[src/rtl/avalon_read_pkg.sv]
// Shared types and constants for the Avalon-MM read master and its load alignment helper.
package avalon_read_pkg;

   typedef enum logic [1:0] {StIdle, StReq, StWaitData, StDone} state_e;

   localparam logic [2:0] F3Lb  = 3'd0;
   localparam logic [2:0] F3Lh  = 3'd1;
   localparam logic [2:0] F3Lw  = 3'd2;
   localparam logic [2:0] F3Lbu = 3'd4;
   localparam logic [2:0] F3Lhu = 3'd5;

   localparam int unsigned TimeoutCyclesDefault = 255;

endpackage

[src/rtl/load_align.sv]
// RISC-V load lane decode: byteenable, illegal/misaligned detection and data extension.
module load_align
   import avalon_read_pkg::*;
(
   input  logic [2:0]  funct3_i,
   input  logic [1:0]  lane_i,
   input  logic [31:0] readdata_i,
   output logic [3:0]  byteenable_o,
   output logic        bad_o,
   output logic [31:0] data_o
);

   logic [15:0] shifted;

   assign shifted = 16'(readdata_i >> {lane_i, 3'b000});

   always_comb begin
      byteenable_o = 4'b0000;
      bad_o        = 1'b0;
      data_o       = readdata_i;
      unique case (funct3_i)
         F3Lb, F3Lbu: begin
            byteenable_o = 4'b0001 << lane_i;
            data_o       = {{24{shifted[7] & (funct3_i == F3Lb)}}, shifted[7:0]};
         end
         F3Lh, F3Lhu: begin
            byteenable_o = 4'b0011 << lane_i;
            bad_o        = lane_i[0];
            data_o       = {{16{shifted[15] & (funct3_i == F3Lh)}}, shifted[15:0]};
         end
         F3Lw: begin
            byteenable_o = 4'b1111;
            bad_o        = |lane_i;
         end
         default: bad_o = 1'b1;
      endcase
   end

endmodule

[src/rtl/avalon_read_master.sv]
// Single-outstanding Avalon-MM read master with RISC-V load alignment.
// Optional request timeout compiled in with AVALON_READ_TIMEOUT_EN.
module avalon_read_master
   import avalon_read_pkg::*;
#(
   parameter int unsigned TIMEOUT_CYCLES = TimeoutCyclesDefault
) (
   input  logic        CLK,
   input  logic        RST_N,
   input  logic        RRead,
   input  logic [31:0] RAddr,
   input  logic [2:0]  RFunct3,
   output logic        Done,
   output logic [31:0] RData,
   output logic        RErr,
   output logic [31:0] avm_address,
   output logic [3:0]  avm_byteenable,
   output logic        avm_read,
   input  logic        avm_waitrequest,
   input  logic [31:0] avm_readdata,
   input  logic        avm_readdatavalid
);

   state_e      state_q;
   logic [1:0]  lane_q;
   logic [2:0]  funct3_q;
   logic        done_q;
   logic [31:0] rdata_q;
   logic        rerr_q;
   logic        read_q;
   logic [31:0] address_q;
   logic [3:0]  be_q;

   logic        idle;
   logic [3:0]  al_be;
   logic        al_bad;
   logic [31:0] al_data;
   logic        timeout_hit;

   assign idle = (state_q == StIdle);

   // Decode the incoming request while idle, the latched one while the read is in flight.
   load_align u_load_align (
      .funct3_i     (idle ? RFunct3 : funct3_q),
      .lane_i       (idle ? RAddr[1:0] : lane_q),
      .readdata_i   (avm_readdata),
      .byteenable_o (al_be),
      .bad_o        (al_bad),
      .data_o       (al_data)
   );

`ifdef AVALON_READ_TIMEOUT_EN
   localparam int unsigned CntW = (TIMEOUT_CYCLES > 255) ? $clog2(TIMEOUT_CYCLES + 1) : 8;

   logic [CntW-1:0] cnt_q, cnt_d;

   always_comb begin
      cnt_d = cnt_q;
      if (idle && RRead) begin
         cnt_d = '0;
      end else if (state_q == StReq || state_q == StWaitData) begin
         cnt_d = cnt_q + CntW'(1);
      end
   end

   always_ff @(posedge CLK or negedge RST_N) begin
      if (!RST_N) cnt_q <= '0;
      else        cnt_q <= cnt_d;
   end

   assign timeout_hit = (32'(cnt_q) >= TIMEOUT_CYCLES);
`else
   logic unused_timeout;
   assign unused_timeout = ^TIMEOUT_CYCLES;
   assign timeout_hit    = 1'b0;
`endif

   always_ff @(posedge CLK or negedge RST_N) begin
      if (!RST_N) begin
         state_q   <= StIdle;
         lane_q    <= 2'b00;
         funct3_q  <= 3'b000;
         done_q    <= 1'b0;
         rdata_q   <= 32'h0;
         rerr_q    <= 1'b0;
         read_q    <= 1'b0;
         address_q <= 32'h0;
         be_q      <= 4'h0;
      end else begin
         done_q <= 1'b0;
         unique case (state_q)
            StIdle: begin
               if (RRead) begin
                  lane_q   <= RAddr[1:0];
                  funct3_q <= RFunct3;
                  if (al_bad) begin
                     state_q <= StDone;
                     done_q  <= 1'b1;
                     rdata_q <= 32'h0;
                     rerr_q  <= 1'b1;
                  end else begin
                     state_q   <= StReq;
                     read_q    <= 1'b1;
                     address_q <= {RAddr[31:2], 2'b00};
                     be_q      <= al_be;
                  end
               end
            end
            StReq: begin
               if (timeout_hit) begin
                  read_q  <= 1'b0;
                  state_q <= StDone;
                  done_q  <= 1'b1;
                  rdata_q <= 32'h0;
                  rerr_q  <= 1'b1;
               end else if (!avm_waitrequest) begin
                  read_q  <= 1'b0;
                  state_q <= StWaitData;
               end
            end
            StWaitData: begin
               // Data arriving on the timeout cycle still wins over the abort.
               if (avm_readdatavalid) begin
                  state_q <= StDone;
                  done_q  <= 1'b1;
                  rdata_q <= al_data;
                  rerr_q  <= 1'b0;
               end else if (timeout_hit) begin
                  state_q <= StDone;
                  done_q  <= 1'b1;
                  rdata_q <= 32'h0;
                  rerr_q  <= 1'b1;
               end
            end
            StDone:  state_q <= StIdle;
            default: state_q <= StIdle;
         endcase
      end
   end

   assign Done           = done_q;
   assign RData          = rdata_q;
   assign RErr           = rerr_q;
   assign avm_read       = read_q;
   assign avm_address    = address_q;
   assign avm_byteenable = be_q;

endmodule
[config.mk]
export PLATFORM = asap7
export DESIGN_NAME = avalon_read_master
export DESIGN_NICKNAME = d
export VERILOG_FILES = /design/src/rtl/avalon_read_pkg.sv /design/src/rtl/load_align.sv /design/src/rtl/avalon_read_master.sv
export SDC_FILE = /design/constraint.sdc
export NUM_CORES = 1
export LEC_CHECK = 0
export BUFFER_PORTS_ARGS = -buffer_cell BUFx2_ASAP7_75t_R
export CAP_MARGIN = 15
export CELL_PAD_IN_SITES_DETAIL_PLACEMENT = 0
export CELL_PAD_IN_SITES_GLOBAL_PLACEMENT = 1
export CORE_UTILIZATION = 47
export CORNER = TC
export CTS_BUF_LIST = BUFx16f_ASAP7_75t_R
export DETAILED_ROUTE_END_ITERATION = 12
export GPL_ROUTABILITY_DRIVEN = 0
export PLACE_DENSITY_LB_ADDON = 0.1
export SLEW_MARGIN = 10
export SYNTH_ARGS = -nofsm -noshare
export SYNTH_HDL_FRONTEND = slang
export SYNTH_HIERARCHICAL = 1
export SYNTH_MINIMUM_KEEP_SIZE = 0
export SYNTH_SLANG_ARGS = --single-unit
[constraint.sdc]
# times in ps, capacitances in fF
create_clock -name CLK -period 1010 [get_ports CLK]
set_input_delay 50.5 -clock CLK [delete_from_list [all_inputs] [get_ports CLK]]
set_output_delay 50.5 -clock CLK [all_outputs]
set_load 3 [all_outputs]
[asap7_excerpts/config.mk]
# From asap7/config.mk (excerpt)
# The design's config.mk overrides what is set with ?=.
export DONT_USE_CELLS          = *x1p*_ASAP7* *xp*_ASAP7*
export DONT_USE_CELLS          += SDF* ICG*
export PLACE_DENSITY ?= 0.60
export MIN_ROUTING_LAYER       ?= M2
export MIN_CLK_ROUTING_LAYER   ?= M4
export MAX_ROUTING_LAYER       ?= M7
[asap7_excerpts/tech.lef]
# From asap7/lef/asap7_tech_1x_201209.lef (excerpt)
LAYER M2
  TYPE ROUTING ;
  DIRECTION HORIZONTAL ;
  WIDTH 0.018 ;
  PITCH 0.045 0.036 ;
END M2
LAYER M3
  TYPE ROUTING ;
  DIRECTION VERTICAL ;
  PITCH 0.036 ;
  WIDTH 0.018 ;
END M3
LAYER M4
  TYPE ROUTING ;
  DIRECTION HORIZONTAL ;
  PITCH 0.048 ;
  WIDTH 0.024 ;
END M4
LAYER M5
  TYPE ROUTING ;
  DIRECTION VERTICAL ;
  PITCH 0.048 ;
  WIDTH 0.024 ;
END M5
LAYER M6
  TYPE ROUTING ;
  DIRECTION HORIZONTAL ;
  PITCH 0.064 ;
  WIDTH 0.032 ;
END M6
LAYER M7
  TYPE ROUTING ;
  DIRECTION VERTICAL ;
  PITCH 0.064 ;
  WIDTH 0.032 ;
  TYPE ROUTING ;
  DIRECTION VERTICAL ;
END M7
# From asap7/lef/asap7sc7p5t_28_R_1x_220121a.lef (excerpt)
SITE asap7sc7p5t
  CLASS CORE ;
  SIZE 0.054 BY 0.270 ;
END asap7sc7p5t
[asap7_excerpts/setRC.tcl]
# From asap7/setRC.tcl (excerpt)
# Resistance in kohm and capacitance in fF, per um of wire. Final timing uses extracted values instead.
set_layer_rc -layer M2 -resistance 4.62311E-02 -capacitance 1.84542E-01
set_layer_rc -layer M3 -resistance 3.63251E-02 -capacitance 1.53955E-01
set_layer_rc -layer M4 -resistance 2.03083E-02 -capacitance 1.89434E-01
set_layer_rc -layer M5 -resistance 1.93005E-02 -capacitance 1.71593E-01
set_layer_rc -layer M6 -resistance 1.18619E-02 -capacitance 1.76146E-01
set_layer_rc -layer M7 -resistance 1.25311E-02 -capacitance 1.47030E-01
set_wire_rc -signal -resistance 3.23151E-02 -capacitance 1.73323E-01
set_wire_rc -clock -resistance 5.13971E-02 -capacitance 1.44549E-01
[asap7_excerpts/cells.lib]
/* Parts of the Liberty data used for synthesis and timing (excerpt, values as in the source).
   Cells: for some kinds of gate, the type with the most instances after synthesis of the first run.
   It also covers part of the worst setup path after layout of the first run. Some of that path's
   arcs have their delay table, with only the index points near the path's slews and loads. Further
   tables are examples, with their first few index points only. Units and nominal conditions, the
   same in each file, are given once. Other cells, attributes and tables are omitted. */
/* asap7/lib/NLDM/asap7sc7p5t_AO_RVT_TT_nldm_211120.lib.gz */
library (asap7sc7p5t_AO_RVT_TT_nldm_211120) {
  delay_model : table_lookup;
  capacitive_load_unit (1,ff);
  leakage_power_unit : "1pW";
  time_unit : "1ps";
  voltage_unit : "1V";
  nom_temperature : 25;
  nom_voltage : 0.7;
  operating_conditions (PVT_0P7V_25C) {
    process : 1;
    temperature : 25;
    voltage : 0.7;
  }
  cell (AO21x1_ASAP7_75t_R) {
    area : 0.08748;
    leakage_power () {
      value : 121.333;
    }
    pin (Y) {
      direction : output;
      function : "(A1 * A2) + (B)";
    }
    pin (A1) {
      direction : input;
      capacitance : 0.556025;
    }
    pin (A2) {
      direction : input;
      capacitance : 0.57002;
    }
    pin (B) {
      direction : input;
      capacitance : 0.570737;
    }
  }
}
/* asap7/lib/NLDM/asap7sc7p5t_INVBUF_RVT_TT_nldm_220122.lib.gz */
library (asap7sc7p5t_INVBUF_RVT_TT_nldm_211120) {
  lu_table_template (delay_template_7x7_x1) {
    variable_1 : input_net_transition;
    variable_2 : total_output_net_capacitance;
  }
  power_lut_template (power_template_7x7_x1) {
    variable_1 : input_transition_time;
    variable_2 : total_output_net_capacitance;
  }
  cell (BUFx3_ASAP7_75t_R) {
    area : 0.08748;
    pin (Y) {
      direction : output;
      function : "A";
      timing () {
        related_pin : "A";
        timing_sense : positive_unate;
        timing_type : combinational;
        cell_rise (delay_template_7x7_x1) {
          index_1 ("10, 20");
          index_2 ("11.52, 23.04, 46.08, 92.16");
          values ( \
            "31.6066, 46.9681, 77.5072, 138.462", \
            "34.7612, 50.1283, 80.6707, 141.619" \
          );
        }
      }
    }
    pin (A) {
      direction : input;
      capacitance : 0.62959;
    }
  }
  cell (INVx1_ASAP7_75t_R) {
    area : 0.04374;
    leakage_power () {
      value : 51.1588;
    }
    pin (Y) {
      direction : output;
      function : "!A";
      internal_power () {
        related_pin : "A";
        rise_power (power_template_7x7_x1) {
          index_1 ("5, 10");
          index_2 ("0.72, 1.44, 2.88");
          values ( \
            "0.121576, 0.124757, 0.126906", \
            "0.116237, 0.119238, 0.120157" \
          );
        }
      }
    }
    pin (A) {
      direction : input;
      capacitance : 0.619928;
    }
  }
  cell (INVx3_ASAP7_75t_R) {
    area : 0.0729;
    pin (Y) {
      direction : output;
      function : "!A";
      timing () {
        related_pin : "A";
        timing_sense : negative_unate;
        timing_type : combinational;
        cell_rise (delay_template_7x7_x1) {
          index_1 ("40, 80, 160");
          index_2 ("23.04, 46.08");
          values ( \
            "47.6313, 77.7937", \
            "62.6598, 93.1157", \
            "86.3194, 123.729" \
          );
        }
      }
    }
    pin (A) {
      direction : input;
      capacitance : 1.76686;
    }
  }
}
/* asap7/lib/NLDM/asap7sc7p5t_SEQ_RVT_TT_nldm_220123.lib */
library (asap7sc7p5t_SEQ_RVT_TT_nldm_220123) {
  power_lut_template (passive_power_template_7x1) {
    variable_1 : input_transition_time;
  }
  cell (DFFASRHQNx1_ASAP7_75t_R) {
    area : 0.37908;
    leakage_power () {
      value : 288.555;
    }
    pin (QN) {
      direction : output;
      function : "IQN";
    }
    pin (CLK) {
      direction : input;
      capacitance : 0.462899;
      internal_power () {
        when : "(!D * !RESETN * !SETN * !QN)";
        rise_power (passive_power_template_7x1) {
          index_1 ("5, 10, 20");
          values ( \
            "0.267014, 0.264108, 0.259228" \
          );
        }
      }
    }
    pin (D) {
      direction : input;
      capacitance : 0.561679;
    }
    pin (RESETN) {
      direction : input;
      capacitance : 0.73979;
    }
    pin (SETN) {
      direction : input;
      capacitance : 1.07945;
    }
    ff (IQN,IQNN) {
      clear : "!SETN";
      clocked_on : "CLK";
      next_state : "!D";
      preset : "!RESETN";
    }
  }
}
/* asap7/lib/NLDM/asap7sc7p5t_SIMPLE_RVT_TT_nldm_211120.lib.gz */
library (asap7sc7p5t_SIMPLE_RVT_TT_nldm_211120) {
  lu_table_template (delay_template_7x7_x1) {
    variable_1 : input_net_transition;
    variable_2 : total_output_net_capacitance;
  }
  cell (AND2x2_ASAP7_75t_R) {
    area : 0.08748;
    pin (Y) {
      direction : output;
      function : "(A * B)";
      timing () {
        related_pin : "A";
        timing_sense : positive_unate;
        timing_type : combinational;
        cell_fall (delay_template_7x7_x1) {
          index_1 ("5, 10, 20");
          index_2 ("23.04, 46.08, 92.16");
          values ( \
            "57.0317, 94.551, 169.473", \
            "58.8645, 96.4032, 171.287", \
            "62.4467, 99.9708, 174.893" \
          );
        }
      }
    }
    pin (A) {
      direction : input;
      capacitance : 0.483326;
    }
    pin (B) {
      direction : input;
      capacitance : 0.526322;
    }
  }
  cell (AND4x1_ASAP7_75t_R) {
    area : 0.10206;
    leakage_power () {
      value : 92.1278;
    }
    pin (Y) {
      direction : output;
      function : "(A * B * C * D)";
    }
    pin (A) {
      direction : input;
      capacitance : 0.59462;
    }
    pin (B) {
      direction : input;
      capacitance : 0.552521;
    }
    pin (C) {
      direction : input;
      capacitance : 0.549304;
    }
    pin (D) {
      direction : input;
      capacitance : 0.567779;
    }
  }
  cell (NAND2x1_ASAP7_75t_R) {
    area : 0.08748;
    leakage_power () {
      value : 91.2355;
    }
    pin (Y) {
      direction : output;
      function : "(!A) + (!B)";
    }
    pin (A) {
      direction : input;
      capacitance : 0.990183;
    }
    pin (B) {
      direction : input;
      capacitance : 0.990331;
    }
  }
  cell (NOR2x1_ASAP7_75t_R) {
    area : 0.08748;
    pin (Y) {
      direction : output;
      function : "(!A * !B)";
      timing () {
        related_pin : "B";
        timing_sense : negative_unate;
        timing_type : combinational;
        cell_fall (delay_template_7x7_x1) {
          index_1 ("160, 320");
          index_2 ("0.72, 1.44, 2.88");
          values ( \
            "26.9752, 34.8514, 47.2917", \
            "36.3657, 47.0843, 63.6853" \
          );
        }
      }
    }
    pin (A) {
      direction : input;
      capacitance : 1.00136;
    }
    pin (B) {
      direction : input;
      capacitance : 1.01718;
    }
  }
  cell (OR4x1_ASAP7_75t_R) {
    area : 0.10206;
    pin (Y) {
      direction : output;
      function : "(A) + (B) + (C) + (D)";
      timing () {
        related_pin : "A";
        timing_sense : positive_unate;
        timing_type : combinational;
        cell_fall (delay_template_7x7_x1) {
          index_1 ("160, 320");
          index_2 ("0.72, 1.44, 2.88");
          values ( \
            "62.3564, 66.7744, 73.6248", \
            "81.5583, 86.2878, 93.4991" \
          );
        }
      }
    }
    pin (A) {
      direction : input;
      capacitance : 0.596175;
    }
    pin (B) {
      direction : input;
      capacitance : 0.551855;
    }
    pin (C) {
      direction : input;
      capacitance : 0.547777;
    }
    pin (D) {
      direction : input;
      capacitance : 0.567232;
    }
  }
}
## After elaboration in Yosys (flattened, before gate mapping)

Index checks and enable logic that the tools add are counted.

| storage, ports and cells | value |
|---|---|
| register bits | 76 |
| bits in latches | 0 |
| RAM bits | 0 |
| memory bits (read-only) | 0 |
| input bits | 72 |
| logic and storage cells | 65 |
| memories kept | 0 |

| cells by class | value |
|---|---|
| $add $sub $neg | 0 |
| $mul | 0 |
| div/mod/pow operators | 0 |
| magnitude comparators | 0 |
| equality and inequality tests | 12 |
| shifts and indexed selects | 3 |
| mux-type cells | 26 |
| bitwise operators | 3 |
| reductions and logical operators | 12 |

Operators by type and width:

| kind | count |
|---|---|
| one-hot mux 32 bit (2 select lines) | 2 |
| two-way mux 32 bit | 3 |
| >> shifter 32 x 5 -> 16 bit | 1 |
| one-hot mux 4 bit (3 select lines) | 1 |
| two-way mux 2 bit | 5 |
| two-way mux 1 bit | 9 |
| != test 2 bit, second input constant | 4 |
| one-hot mux 2 bit (4 select lines) | 1 |
| AND reduction 4 bit | 2 |
| == test 3 bit, second input constant | 2 |
| one-hot mux 1 bit (2 select lines) | 3 |
| AND reduction 3 bit | 2 |
| OR reduction 2 bit | 3 |
| == test 2 bit, second input constant | 2 |
| nonzero test 2 bit | 2 |
| << shifter 1 x 2 -> 4 bit, first input constant | 1 |
| << shifter 2 x 2 -> 4 bit, first input constant | 1 |
| == test 3 x 1 -> 1 bit, second input constant | 1 |
| == test 3 x 2 -> 1 bit, second input constant | 1 |
| logical NOT 3 bit | 1 |
| two-way mux 3 bit | 1 |
| one-hot mux 1 bit (3 select lines) | 1 |
| bitwise AND 1 bit | 2 |
| == test 2 x 1 -> 1 bit, second input constant | 1 |
| other kinds (4) | 4 |

## Logic depth before layout (Yosys ltp)

Gate-level depths: netlist of the first run.

| depth | value |
|---|---|
| depth after elaboration | 8 |
| depth in mapped cells | 13 |

## Hierarchy

The synthesis of the first run kept the hierarchy.

Modules (own cells, without submodules):

| module | times used | cells an instance | area each (µm²) | seq. area each (µm²) |
|---|---|---|---|---|
| avalon_read_master | 1 | 460 | 64.764 | 28.810 |
| load_align | 1 | 129 | 12.816 | 0.000 |

## Worst setup path after synthesis of the first run

Ideal clock, no wire load.

| path | value |
|---|---|
| path kind | register to register |
| start | register state_q[1] |
| end | register address_q[27] (netlist: avm_address[27]) |
| setup time | 18.8 ps |
| arrival | 415.2 ps |
| required time | 991.2 ps |
| setup slack | 576.0 ps |
| cell stages (with the launch flop) | 14 |
| buffers on the path | 5 |
| clock period less this slack | 434.0 ps |
| path through | DFFASRHQNx1 AND2x2 BUFx3 NOR2x1 AO21x1 BUFx2 BUFx2 OR4x1 AND2x2 BUFx3 INVx3 BUFx2 AND4x1 AO21x2 |

| on the way | value |
|---|---|
| word-level cells in the longest chain between the ends | 7 |
| elaborated cells on any way between the ends | 14 |
| classes of those cells | eq/ne (4); mux (3); bitwise (1); reduce/logical (6) |

RTL lines:

| what | RTL line | RTL |
|---|---|---|
| start: declaration | avalon_read_master.sv:24 | `state_e state_q;` |
| start signal: assignment | avalon_read_master.sv:80 | `state_q <= StIdle;` |
| start signal: assignment | avalon_read_master.sv:97 | `state_q <= StDone;` |
| start signal: assignment | avalon_read_master.sv:102 | `state_q <= StReq;` |
| logical NOT 2 bit * | avalon_read_master.sv:40 | `assign idle = (state_q == StIdle);` |
| two-way mux 3 bit | avalon_read_master.sv:44 | `.funct3_i (idle ? RFunct3 : funct3_q),` |
| == test 3 bit (tied with other cells) | load_align.sv:21 | `unique case (funct3_i)` |
| OR reduction 2 bit | load_align.sv:21 |  |
| one-hot mux 1 bit (3 select lines) * | load_align.sv:21 |  |
| named net al_bad | avalon_read_master.sv:36 | `logic al_bad;` |
| inverter 1 bit (no line) * | - |  |
| AND reduction 3 bit (no line) * | - |  |
| end signal: assignment | avalon_read_master.sv:104 | `address_q <= {RAddr[31:2], 2'b00};` |
| end: declaration | avalon_read_master.sv:31 | `logic [31:0] address_q;` |

Mark *: on every way through the listed nets, which the timed path passes. The rest lies on a longest branch.
A chain may end at the register's enable or synchronous reset.

## Final worst setup path of the first run

| path | value |
|---|---|
| start | register state_q[0] |
| end | register address_q[22] (netlist: avm_address[22]) |

The elaborated chain is that of the path after synthesis.

## Cells and area after synthesis of the first run, for the excerpt's cell types

Cells by type:

| cell type | count | total area (µm²) |
|---|---|---|
| INVx1 | 108 | 4.724 |
| DFFASRHQNx1 | 76 | 28.810 |
| NAND2x1 | 52 | 4.549 |
| AO21x1 | 51 | 4.461 |
| AND4x1 | 34 | 3.470 |
| NOR2x1 | 15 | 1.312 |
| AND2x2 | 14 | 1.225 |
| BUFx3 | 11 | 0.962 |
| INVx3 | 2 | 0.146 |
| OR4x1 | 1 | 0.102 |
| types not in the excerpt (20) | 225 | 27.819 |
| total | 589 | 77.580 |

## Slew, load and delay along the final worst setup path of the first run

Extracted parasitics: loads include the wires, and delays are computed at the effective capacitance, not at the whole load.

| launch | value |
|---|---|
| path kind | register to register |
| launch clock arrival | 47.3 ps |

Arcs:

| cell type | timing arc | edges | wire delay to the input (ps) | slew at the input (ps) | output load (fF) | cell delay (ps) | output arrival (ps) |
|---|---|---|---|---|---|---|---|
| DFFASRHQNx1 | CLK to QN | rise to rise | 0.0 | 11.2 | 0.68 | 53.1 | 100.4 |
| BUFx3 | A to Y | rise to rise | 0.1 | 18.2 | 30.81 | 54.3 | 154.7 |
| AND2x2 | A to Y | rise to rise | 4.8 | 104.5 | 32.24 | 90.7 | 250.2 |
| NOR2x1 | B to Y | rise to fall | 16.6 | 166.5 | 0.68 | 26.9 | 293.7 |
| AO21x1 | B to Y | fall to fall | 0.1 | 30.8 | 26.53 | 105.4 | 399.1 |
| OR4x1 | A to Y | fall to fall | 4.7 | 202.3 | 0.61 | 66.7 | 470.6 |
| AND2x2 | A to Y | fall to fall | 0.0 | 16.9 | 27.62 | 64.3 | 534.9 |
| INVx3 | A to Y | fall to rise | 8.0 | 110.3 | 24.66 | 68.3 | 611.1 |
| AND4x1 | B to Y | rise to rise | 13.5 | 108.7 | 0.85 | 46.0 | 670.7 |
| AO21x1 | B to Y | rise to rise | 0.1 | 18.5 | 0.84 | 18.5 | 689.3 |

| at the end point | value |
|---|---|
| arrival | 689.4 ps |
| required time | 1,037.9 ps |
| setup slack | 348.5 ps |

==> out/metrics.json, run 1 <==
{
  "outcome": {
    "run_status": "finished clean"
  },
  "timing": {
    "timing_worst_slew_pin_value_ps": 271,
    "finClkSkew_ps": 3.86,
    "relSlewSlack_pct": 15.4,
    "period_share_pct": 65.5,
    "setup_repair_after_global_routing_missed_its_margin": "false",
    "timing.final.max_slew_violations": 0,
    "finalHoldViolations": 0,
    "sum_neg_setup_slack_ps": 0,
    "period_minus_slack_ps": 661,
    "fmax_ghz": 1.51,
    "setup_viol": 0
  },
  "power": {
    "power_density_nw_per_um2": 8100,
    "power_total_uw": 753,
    "power_frac_seq_pct": 23.2,
    "p_leak_nw": 61.2,
    "internal_power_uw": 415,
    "pwr-share-clk_pct": 13.5,
    "power.combinational.fraction_pct": 63.2,
    "max-vdd-ir-drop_uv": 2230,
    "switching_power_uw": 338,
    "switching_share_pct": 44.9
  },
  "cts": {
    "clkTransAtPathRegs_ps": 11,
    "htree_levels": 3,
    "postCtsHoldBufs": 0,
    "cts_tree": "built",
    "root_buffer": "BUFx16f",
    "clkLatencyLatePin_ps": 48,
    "cts_post_setup_buffers_inserted": 0,
    "numClockSinks": 76,
    "ctsLongestPathBuffers": 2,
    "postCtsResizedCells": 0,
    "cts_buffers": 9
  },
  "hold_path": {
    "min_path_type": "in2reg"
  },
  "synth": {
    "ys_types": 30,
    "yosys-top-cells-area": "DFFASRHQNx1 (37%), OA31x2 (9.0%), INVx1 (6.1%), AO221x1 (6.0%), NAND2x1 (5.9%)",
    "synth-async-reset-ratio_pct": 100,
    "synth.yosys.seq_area_share_pct": 37.1,
    "yosysTopAreaCell": "DFFASRHQNx1",
    "synthCells": 589,
    "post-synth-top-area-fraction_pct": 37.1,
    "synthesis.yosys.warnings": 33,
    "average_cell_area_after_synthesis_sq_um": 0.132,
    "synth_seq_cells": 76,
    "postSynth.topFlopCell": "DFFASRHQNx1",
    "synth.cell_area_sq_um": 77.6,
    "synthTopCellsByCount": "INVx1 (108), DFFASRHQNx1 (76), NAND2x1 (52), AO21x1 (51), AND4x1 (34)",
    "synth_most_common_cell": "INVx1"
  },
  "finish": {
    "post_route_cells_drive_above_1_share_pct": 37.9,
    "finalNetCount": 840,
    "instances_no_fill": 865,
    "antenna_cells": 0,
    "flow.area_growth_from_synthesis_pct": 19.8,
    "final_core_util_pct": 57.2
  },
  "route": {
    "finalWirelength_microns": 1870,
    "avgRoutedWirePerCell_microns": 2.16,
    "drtIter0Drc": 191,
    "drcViolationCount": 0,
    "postRouteAntennaNets": 0,
    "drt-pass1-iter-count": 6,
    "num_vias": 6123,
    "vias_per_cell": 7.08
  },
  "critical_path": {
    "crit_slowest_cell": "AO21x1",
    "crit_fanout": 42,
    "timing.critical_path.slowest_cell_delay_ps": 105,
    "crit_type": "reg2reg",
    "worstPathBufferInverterCount": 2,
    "crit_path_cell_trace": "BUFx3, AND2x2, NOR2x1, AO21x1, OR4x1, AND2x2, INVx3, AND4x1, AO21x1",
    "critPathTopFamily": "simple AND/OR/NAND/NOR gates",
    "timing.critical_path.arrival_ps": 689,
    "timing.critical_path.required_ps": 1038,
    "critPathLaunchType": "flop",
    "cp-end-kind": "flop"
  },
  "placed_design": {
    "dp_hpwl_microns": 1300,
    "number_of_cells_after_detailed_placement": 851,
    "place.port_buffers": 140
  },
  "flow_run": {
    "max_cap_viol_count": 0
  },
  "die": {
    "die_h_microns": 14.8,
    "floorplan.die.width_microns": 14.8,
    "initial_utilization_pct": 47.8,
    "floorplan.die_area_sq_um": 220,
    "core-area_sq_um": 162,
    "fp-row-count": 47,
    "ios": 143
  },
  "global_routing": {
    "grt-ovfl-total": 0,
    "grt_start_max_net_pins": 77,
    "global_route_wire_length_before_repair_microns": 2940,
    "grt_pass1_vias": 5642,
    "grt_usage_pct": 10.2
  }
}
==> through the flow <==
stage	instance area (sq um)	hold slack, ps	setup WS, ps
finish	92.9	27.7	349
global placement	89.7	64.3	378
floorplan	80.9	29.3	576
global route	92.9	26.1	334
CTS	92.9	26.8	368
detailed placement	89.7	65.0	369
==> per-layer routing <==
metal	share of wire, %	routed length (microns)	GRT usage [%]
M2	39	723	25.5
M3	44	833	18.1
M4	12	218	2.93
M5	5.1	96	3.93
M6	0	0	0
M7	0	0	0
==> registers in the layout (all words and copies together), names as in the netlist <==
| signal | flops |
|---|---|
| avm_address | 30 |
| RErr | 1 |
| Done | 1 |
| avm_read | 1 |
| RData | 32 |
| avm_byteenable | 4 |
| lane_q | 2 |
| state_q | 2 |
| funct3_q | 3 |
==> worst paths after layout <==
kind                                  from         endpoint  slack (ps)  cells past startpoint
worst max register to register  state_q[0]  avm_address[22]         349                      9
worst max-delay path            state_q[0]  avm_address[22]         349                      9
worst min register to register    avm_read         avm_read          65                      1
max in group asynchronous            RST_N         RData[8]         887                      2
worst min-delay path              RAddr[1]        lane_q[1]          28                      2
min in group asynchronous            RST_N   avm_address[6]          47                      2
==> final cells by class <==
| cell class | instances | area, sq um |
|---|---|---|
| fillers | 925 | 69.5 |
| clock inverters | 5 | 0.379 |
| inverters | 110 | 4.87 |
| clock buffers | 9 | 2.89 |
| tie cells | 78 | 3.41 |
| flip-flops and latches | 76 | 28.8 |
| well taps | 94 | 2.74 |
| repair buffers | 143 | 10.5 |
| multi-input cells | 350 | 39.4 |
==> cell usage in the layout, fill, tap and decap left out, types with 2 or more instances in the layout <==
| master | synthesis | routed |
|---|---|---|
| AND3x1 | 12 | 12 |
| AO21x2 | 14 | 14 |
| AO21x1 | 51 | 51 |
| OR2x2 | 32 | 32 |
| INVx1 | 108 | 108 |
| OA21x2 | 22 | 22 |
| AND4x1 | 34 | 34 |
| BUFx16f | 0 | 9 |
| AOI21x1 | 7 | 7 |
| AND2x2 | 14 | 14 |
| DFFASRHQNx1 | 76 | 76 |
| AO221x1 | 32 | 32 |
| OR3x1 | 8 | 8 |
| BUFx2 | 32 | 140 |
| AOI22x1 | 2 | 2 |
| TIELOx1 | 1 | 2 |
| INVx2 | 0 | 2 |
| NOR2x1 | 15 | 15 |
| BUFx3 | 11 | 3 |
| NAND2x1 | 52 | 52 |
| TIEHIx1 | 1 | 76 |
| OA31x2 | 32 | 32 |
| INVx3 | 2 | 3 |
| OA22x2 | 16 | 16 |
==> cells by family after synthesis <==
kind of cell / count (synthesis) / share of synthesized area, %
AOI/OAI and AO/OA: 179 / 30.6
and+or+nand+nor: 171 / 20.1
buffers and inverters: 161 / 12.0
DFF: 76 / 37.1
other: 2 / 0.113
==> power groups by stage <==
stage	Sequential [mW]	Combinational, mW	Clock (mW)
CTS	0.175	0.476	0.103
global route	0.178	0.498	0.105
floorplan	0.171	0.416	0
global placement	0.175	0.470	0
finish	0.175	0.476	0.102
detailed placement	0.176	0.474	0
Note: power is estimated with default switching activity, not from simulation.
==> inputs of run 2 (changes only) <==
--- a/config.mk
+++ b/config.mk
@@ -5,11 +5,12 @@
 export SDC_FILE = /design/constraint.sdc
 export NUM_CORES = 1
 export LEC_CHECK = 0
+export ABC_AREA = 1
 export BUFFER_PORTS_ARGS = -buffer_cell BUFx2_ASAP7_75t_R
 export CAP_MARGIN = 15
 export CELL_PAD_IN_SITES_DETAIL_PLACEMENT = 0
 export CELL_PAD_IN_SITES_GLOBAL_PLACEMENT = 1
-export CORE_UTILIZATION = 47
+export CORE_UTILIZATION = 39
 export CORNER = TC
 export CTS_BUF_LIST = BUFx16f_ASAP7_75t_R
 export DETAILED_ROUTE_END_ITERATION = 12
==> constraint.sdc (replaced) <==
# times in ps, capacitances in fF
create_clock -name CLK -period 570 [get_ports CLK]
set_input_delay 28.5 -clock CLK [delete_from_list [all_inputs] [get_ports CLK]]
set_output_delay 28.5 -clock CLK [all_outputs]
set_load 3 [all_outputs]
==> out/metrics.json, run 2 <==
{
  "synth": {
    "yosys-top-cells-area": "DFFASRHQNx1 (36%), NAND2x1 (12%), OAI21x1 (11%), NAND3x1 (10%), INVx1 (6.9%)",
    "average_cell_area_after_synthesis": {"value": 0.128, "unit": "sq um", "change": "-2.6%"},
    "synth_seq_cells": {"value": 76, "change": "unchanged"},
    "synthTopCellsByCount": "INVx1 (126), NAND2x1 (108), OAI21x1 (79), DFFASRHQNx1 (76), NAND3x1 (52)",
    "synth-async-reset-ratio": {"value": 100, "unit": "%", "change": "unchanged"},
    "synth.yosys.seq_area_share": {"value": 35.9, "unit": "%", "change": "-1.3 points"},
    "yosysTopAreaCell": "DFFASRHQNx1",
    "synthCells": {"value": 626, "change": "+6.3%"},
    "synthesis.yosys.warnings": {"value": 33, "change": "unchanged"},
    "post-synth-top-area-fraction": {"value": 35.9, "unit": "%", "change": "-1.3 points"},
    "postSynth.topFlopCell": "DFFASRHQNx1",
    "synth_most_common_cell": "INVx1",
    "synth.cell_area": {"value": 80.3, "unit": "sq um", "change": "+3.5%"},
    "ys_types": {"value": 25, "change": "-17%"}
  },
  "finish": {
    "post_route_cells_drive_above_1_share": {"value": 29.1, "unit": "%", "change": "-8.8 points"},
    "layout.cells.most_common": "BUFx2",
    "flow.area_growth_from_synthesis_pct": 23.4,
    "finalNetCount": {"value": 926, "change": "+10%"},
    "antenna_cells": {"value": 0, "change": "unchanged"},
    "most-common-layout-cells": "BUFx2 (170), INVx1 (126), NAND2x1 (108), OAI21x1 (79)",
    "final_core_util": {"value": 49.3, "unit": "%", "change": "-7.9 points"},
    "number_of_flip_flops_under_the_largest_register_name": {"value": 32, "change": "unchanged"}
  },
  "power": {
    "power_total": {"value": 1.35, "unit": "mW", "change": "+79%"},
    "power_density": {"value": 13600, "unit": "nW/um^2", "change": "+68%"},
    "p_leak": {"value": 64.8, "unit": "nW", "change": "+6.0%"},
    "max-vdd-ir-drop": {"value": 4140, "unit": "uV", "change": "+85%"}
  },
  "global_routing": {
    "grt-ovfl-total": {"value": 0, "change": "unchanged"},
    "grt_pass1_vias": {"value": 5592, "change": "-0.89%"},
    "grt_usage": {"value": 8.06, "unit": "%", "change": "-2.2 points"},
    "grt_start_max_net_pins": {"value": 62, "change": "-19%"},
    "global_route_wire_length_before_repair": {"value": 2750, "unit": "microns", "change": "-6.2%"}
  },
  "cts": {
    "clkLatencyLatePin": {"value": 48, "unit": "ps", "change": "about the same"},
    "htree_levels": {"value": 3, "change": "unchanged"},
    "cts_buffers": {"value": 9, "change": "unchanged"},
    "root_buffer": "BUFx16f",
    "cts_post_setup_buffers_inserted": {"value": 0, "change": "unchanged"},
    "ctsLongestPathBuffers": {"value": 2, "change": "unchanged"},
    "cts_tree": "built",
    "clkTransAtPathRegs": {"value": 12, "unit": "ps", "change": "about the same"},
    "numClockSinks": {"value": 76, "change": "unchanged"}
  },
  "die": {
    "die_h": {"value": 16.3, "unit": "microns", "change": "+10%"},
    "core-area": {"value": 201, "unit": "sq um", "change": "+24%"},
    "fp-row-count": {"value": 52, "change": "+11%"},
    "initial_utilization": {"value": 40.0, "unit": "%", "change": "-7.8 points"},
    "ios": {"value": 143, "change": "unchanged"},
    "floorplan.die_area": {"value": 267, "unit": "sq um", "change": "+21%"},
    "floorplan.die.width": {"value": 16.3, "unit": "microns", "change": "+10%"}
  },
  "critical_path": {
    "r2r.worst_path.cells": {"value": 11, "change": "+2"},
    "critical_path.reg2reg.endpoint": "avm_address[27]",
    "r2r_setup_slack": {"value": 30, "unit": "ps", "change": "-319 ps"},
    "crit_type": "reg2reg",
    "timing.critical_path.arrival": {"value": 579, "unit": "ps", "change": "-110 ps"},
    "timing.critical_path.required": {"value": 609, "unit": "ps", "change": "-429 ps"},
    "timing.critical_path.slowest_cell_delay": {"value": 89, "unit": "ps", "change": "-16 ps"},
    "crit_slowest_cell": "DFFASRHQNx1",
    "crit_path_cell_trace": "NAND2x2, INVx1, NOR2x1, AO21x1, NOR2x2, NAND2x1, NAND2x1, OR3x1, BUFx6f, NAND2x1, OAI21x1",
    "timing.rr.start": "state_q[0]",
    "cp-end-kind": "flop",
    "critPathLaunchType": "flop",
    "crit_fanout": {"value": 61, "change": "+45%"},
    "critical-path-top-cell-by-count": "NAND2x1"
  },
  "route": {
    "postRouteAntennaNets": {"value": 0, "change": "unchanged"},
    "drcViolationCount": {"value": 0, "change": "unchanged"},
    "vias_per_cell": {"value": 5.94, "change": "-16%"},
    "avgRoutedWirePerCell": {"value": 1.80, "unit": "microns", "change": "-17%"},
    "finalWirelength": {"value": 1740, "unit": "microns", "change": "-7.3%"},
    "drt-pass1-iter-count": {"value": 3, "change": "-3"},
    "num_vias": {"value": 5722, "change": "-6.5%"},
    "drtIter0Drc": {"value": 113, "change": "-41%"}
  },
  "flow_run": {
    "max_cap_viol_count": {"value": 0, "change": "unchanged"}
  },
  "timing": {
    "sum_neg_setup_slack": {"value": 0, "unit": "ps", "change": "unchanged"},
    "setup_viol": {"value": 0, "change": "unchanged"},
    "timing.final.max_slew_violations": {"value": 0, "change": "unchanged"},
    "period_share": {"value": 94.7, "unit": "%", "change": "+29 points"},
    "relSlewSlack": {"value": 27.5, "unit": "%", "change": "+12 points"},
    "fmax": {"value": 1.85, "unit": "GHz", "change": "+22%"},
    "finClkSkew": {"value": 3.73, "unit": "ps", "change": "-0.127 ps"},
    "finalHoldViolations": {"value": 0, "change": "unchanged"},
    "setup_repair_after_global_routing_missed_its_margin": "false",
    "period_minus_slack": {"value": 540, "unit": "ps", "change": "-121 ps"},
    "timing_worst_slew_pin_value": {"value": 232, "unit": "ps", "change": "-38.7 ps"}
  },
  "hold_path": {
    "timing.hold.worst_endpoint": "lane_q[0]",
    "worst_hold_path.num_cells": {"value": 2, "change": "unchanged"},
    "min_path_type": "in2reg",
    "hold_path_startpoint": "RAddr[0]"
  },
  "placed_design": {
    "dp_hpwl": {"value": 1310, "unit": "microns", "change": "+0.86%"},
    "place.port_buffers": {"value": 140, "change": "unchanged"}
  },
  "outcome": {
    "run_status": "finished clean"
  }
}
[run 2: cell count changes after synthesis, moves of 18 or more]
cell	before	now
BUFx2	32	12
AO221x1	32	0
INVx1	108	126
OAI21x1	1	79
OR2x2	32	0
NAND3x1	1	52
AND2x2	14	32
NAND2x1	52	108
AO21x1	51	24
AND4x1	34	0
OA31x2	32	0
[run 2: layout make-up]
class / instances / area [sq um]
fillers: 1110 / 102
multi-input cells: 378 / 40.9
flip-flops and latches: 76 / 28.8
repair buffers: 180 / 13.3
inverters: 131 / 5.83
tie cells: 78 / 3.41
well taps: 104 / 3.03
clock buffers: 9 / 2.89
clock inverters: 7 / 0.846
[run 2: metrics by stage]
stage / instance area (sq um) / instances / hold slack (ps) / worst slack [ps]
2_1_floorplan: 83.6 / 702 / 7.34 / 106
3_3_place_gp: 93.1 / 917 / 50.5 / 38.7
3_5_place_dp: 93.1 / 917 / 50.9 / 29.1
4_1_cts: 99.0 / 963 / 3.54 / 22.3
5_1_grt: 99.0 / 963 / 3.39 / 1.91
6_report: 99.0 / 963 / 5.78 / 29.9
[run 2: power breakdown]
group	switching (mW)	internal [mW]	total, mW
Sequential	0.0269	0.242	0.269
Combinational	0.561	0.328	0.889
Clock	0.0780	0.115	0.193
Total	0.666	0.684	1.35
[run 2: cell families after synthesis]
group | after synthesis | synth area share [%]
flops | 76 | 35.9
buf+inv | 170 | 13.1
simple gates | 236 | 30.8
other cells | 2 | 0.109
compound gates | 142 | 20.0
[run 2: worst max path at each step]
stage / from / end / slack [ps] / cells past startpoint
2_1_floorplan: state_q[1] / state_q[1] / 106 / 14
3_3_place_gp: state_q[0] / RData[23] / 39 / 13
3_5_place_dp: state_q[0] / avm_address[21] / 29 / 11
4_1_cts: state_q[0] / avm_address[21] / 22 / 11
5_1_grt: state_q[0] / avm_address[27] / 2 / 11
6_report: state_q[0] / avm_address[27] / 30 / 11
[run 2: critical path, delay by kind of cell, from the launching register on]
kind / cells / cell delay, ps
AO/OA/AOI/OAI: 2 / 72
flip-flops: 1 / 89
buffers and inverters: 2 / 98
AND/OR/NAND/NOR: 7 / 239
[run 2: metal layers]
layer / track usage [%] / wire [microns] / up-vias
M7: 0 / 0 / -
M6: 0 / 0 / 0
M5: 2.74 / 78 / 0
M4: 1.92 / 126 / 80
M3: 16.2 / 830 / 262
M2: 18.5 / 700 / 3076
M1: - / - / 2304
[run 2: repair_timing]
action | in CTS | in global routing
endpoints found under the setup margin | 0 | 28
resized for setup | 0 | 1
hold buffers | 30 | 0
hold endpoints to repair | 30 | 0
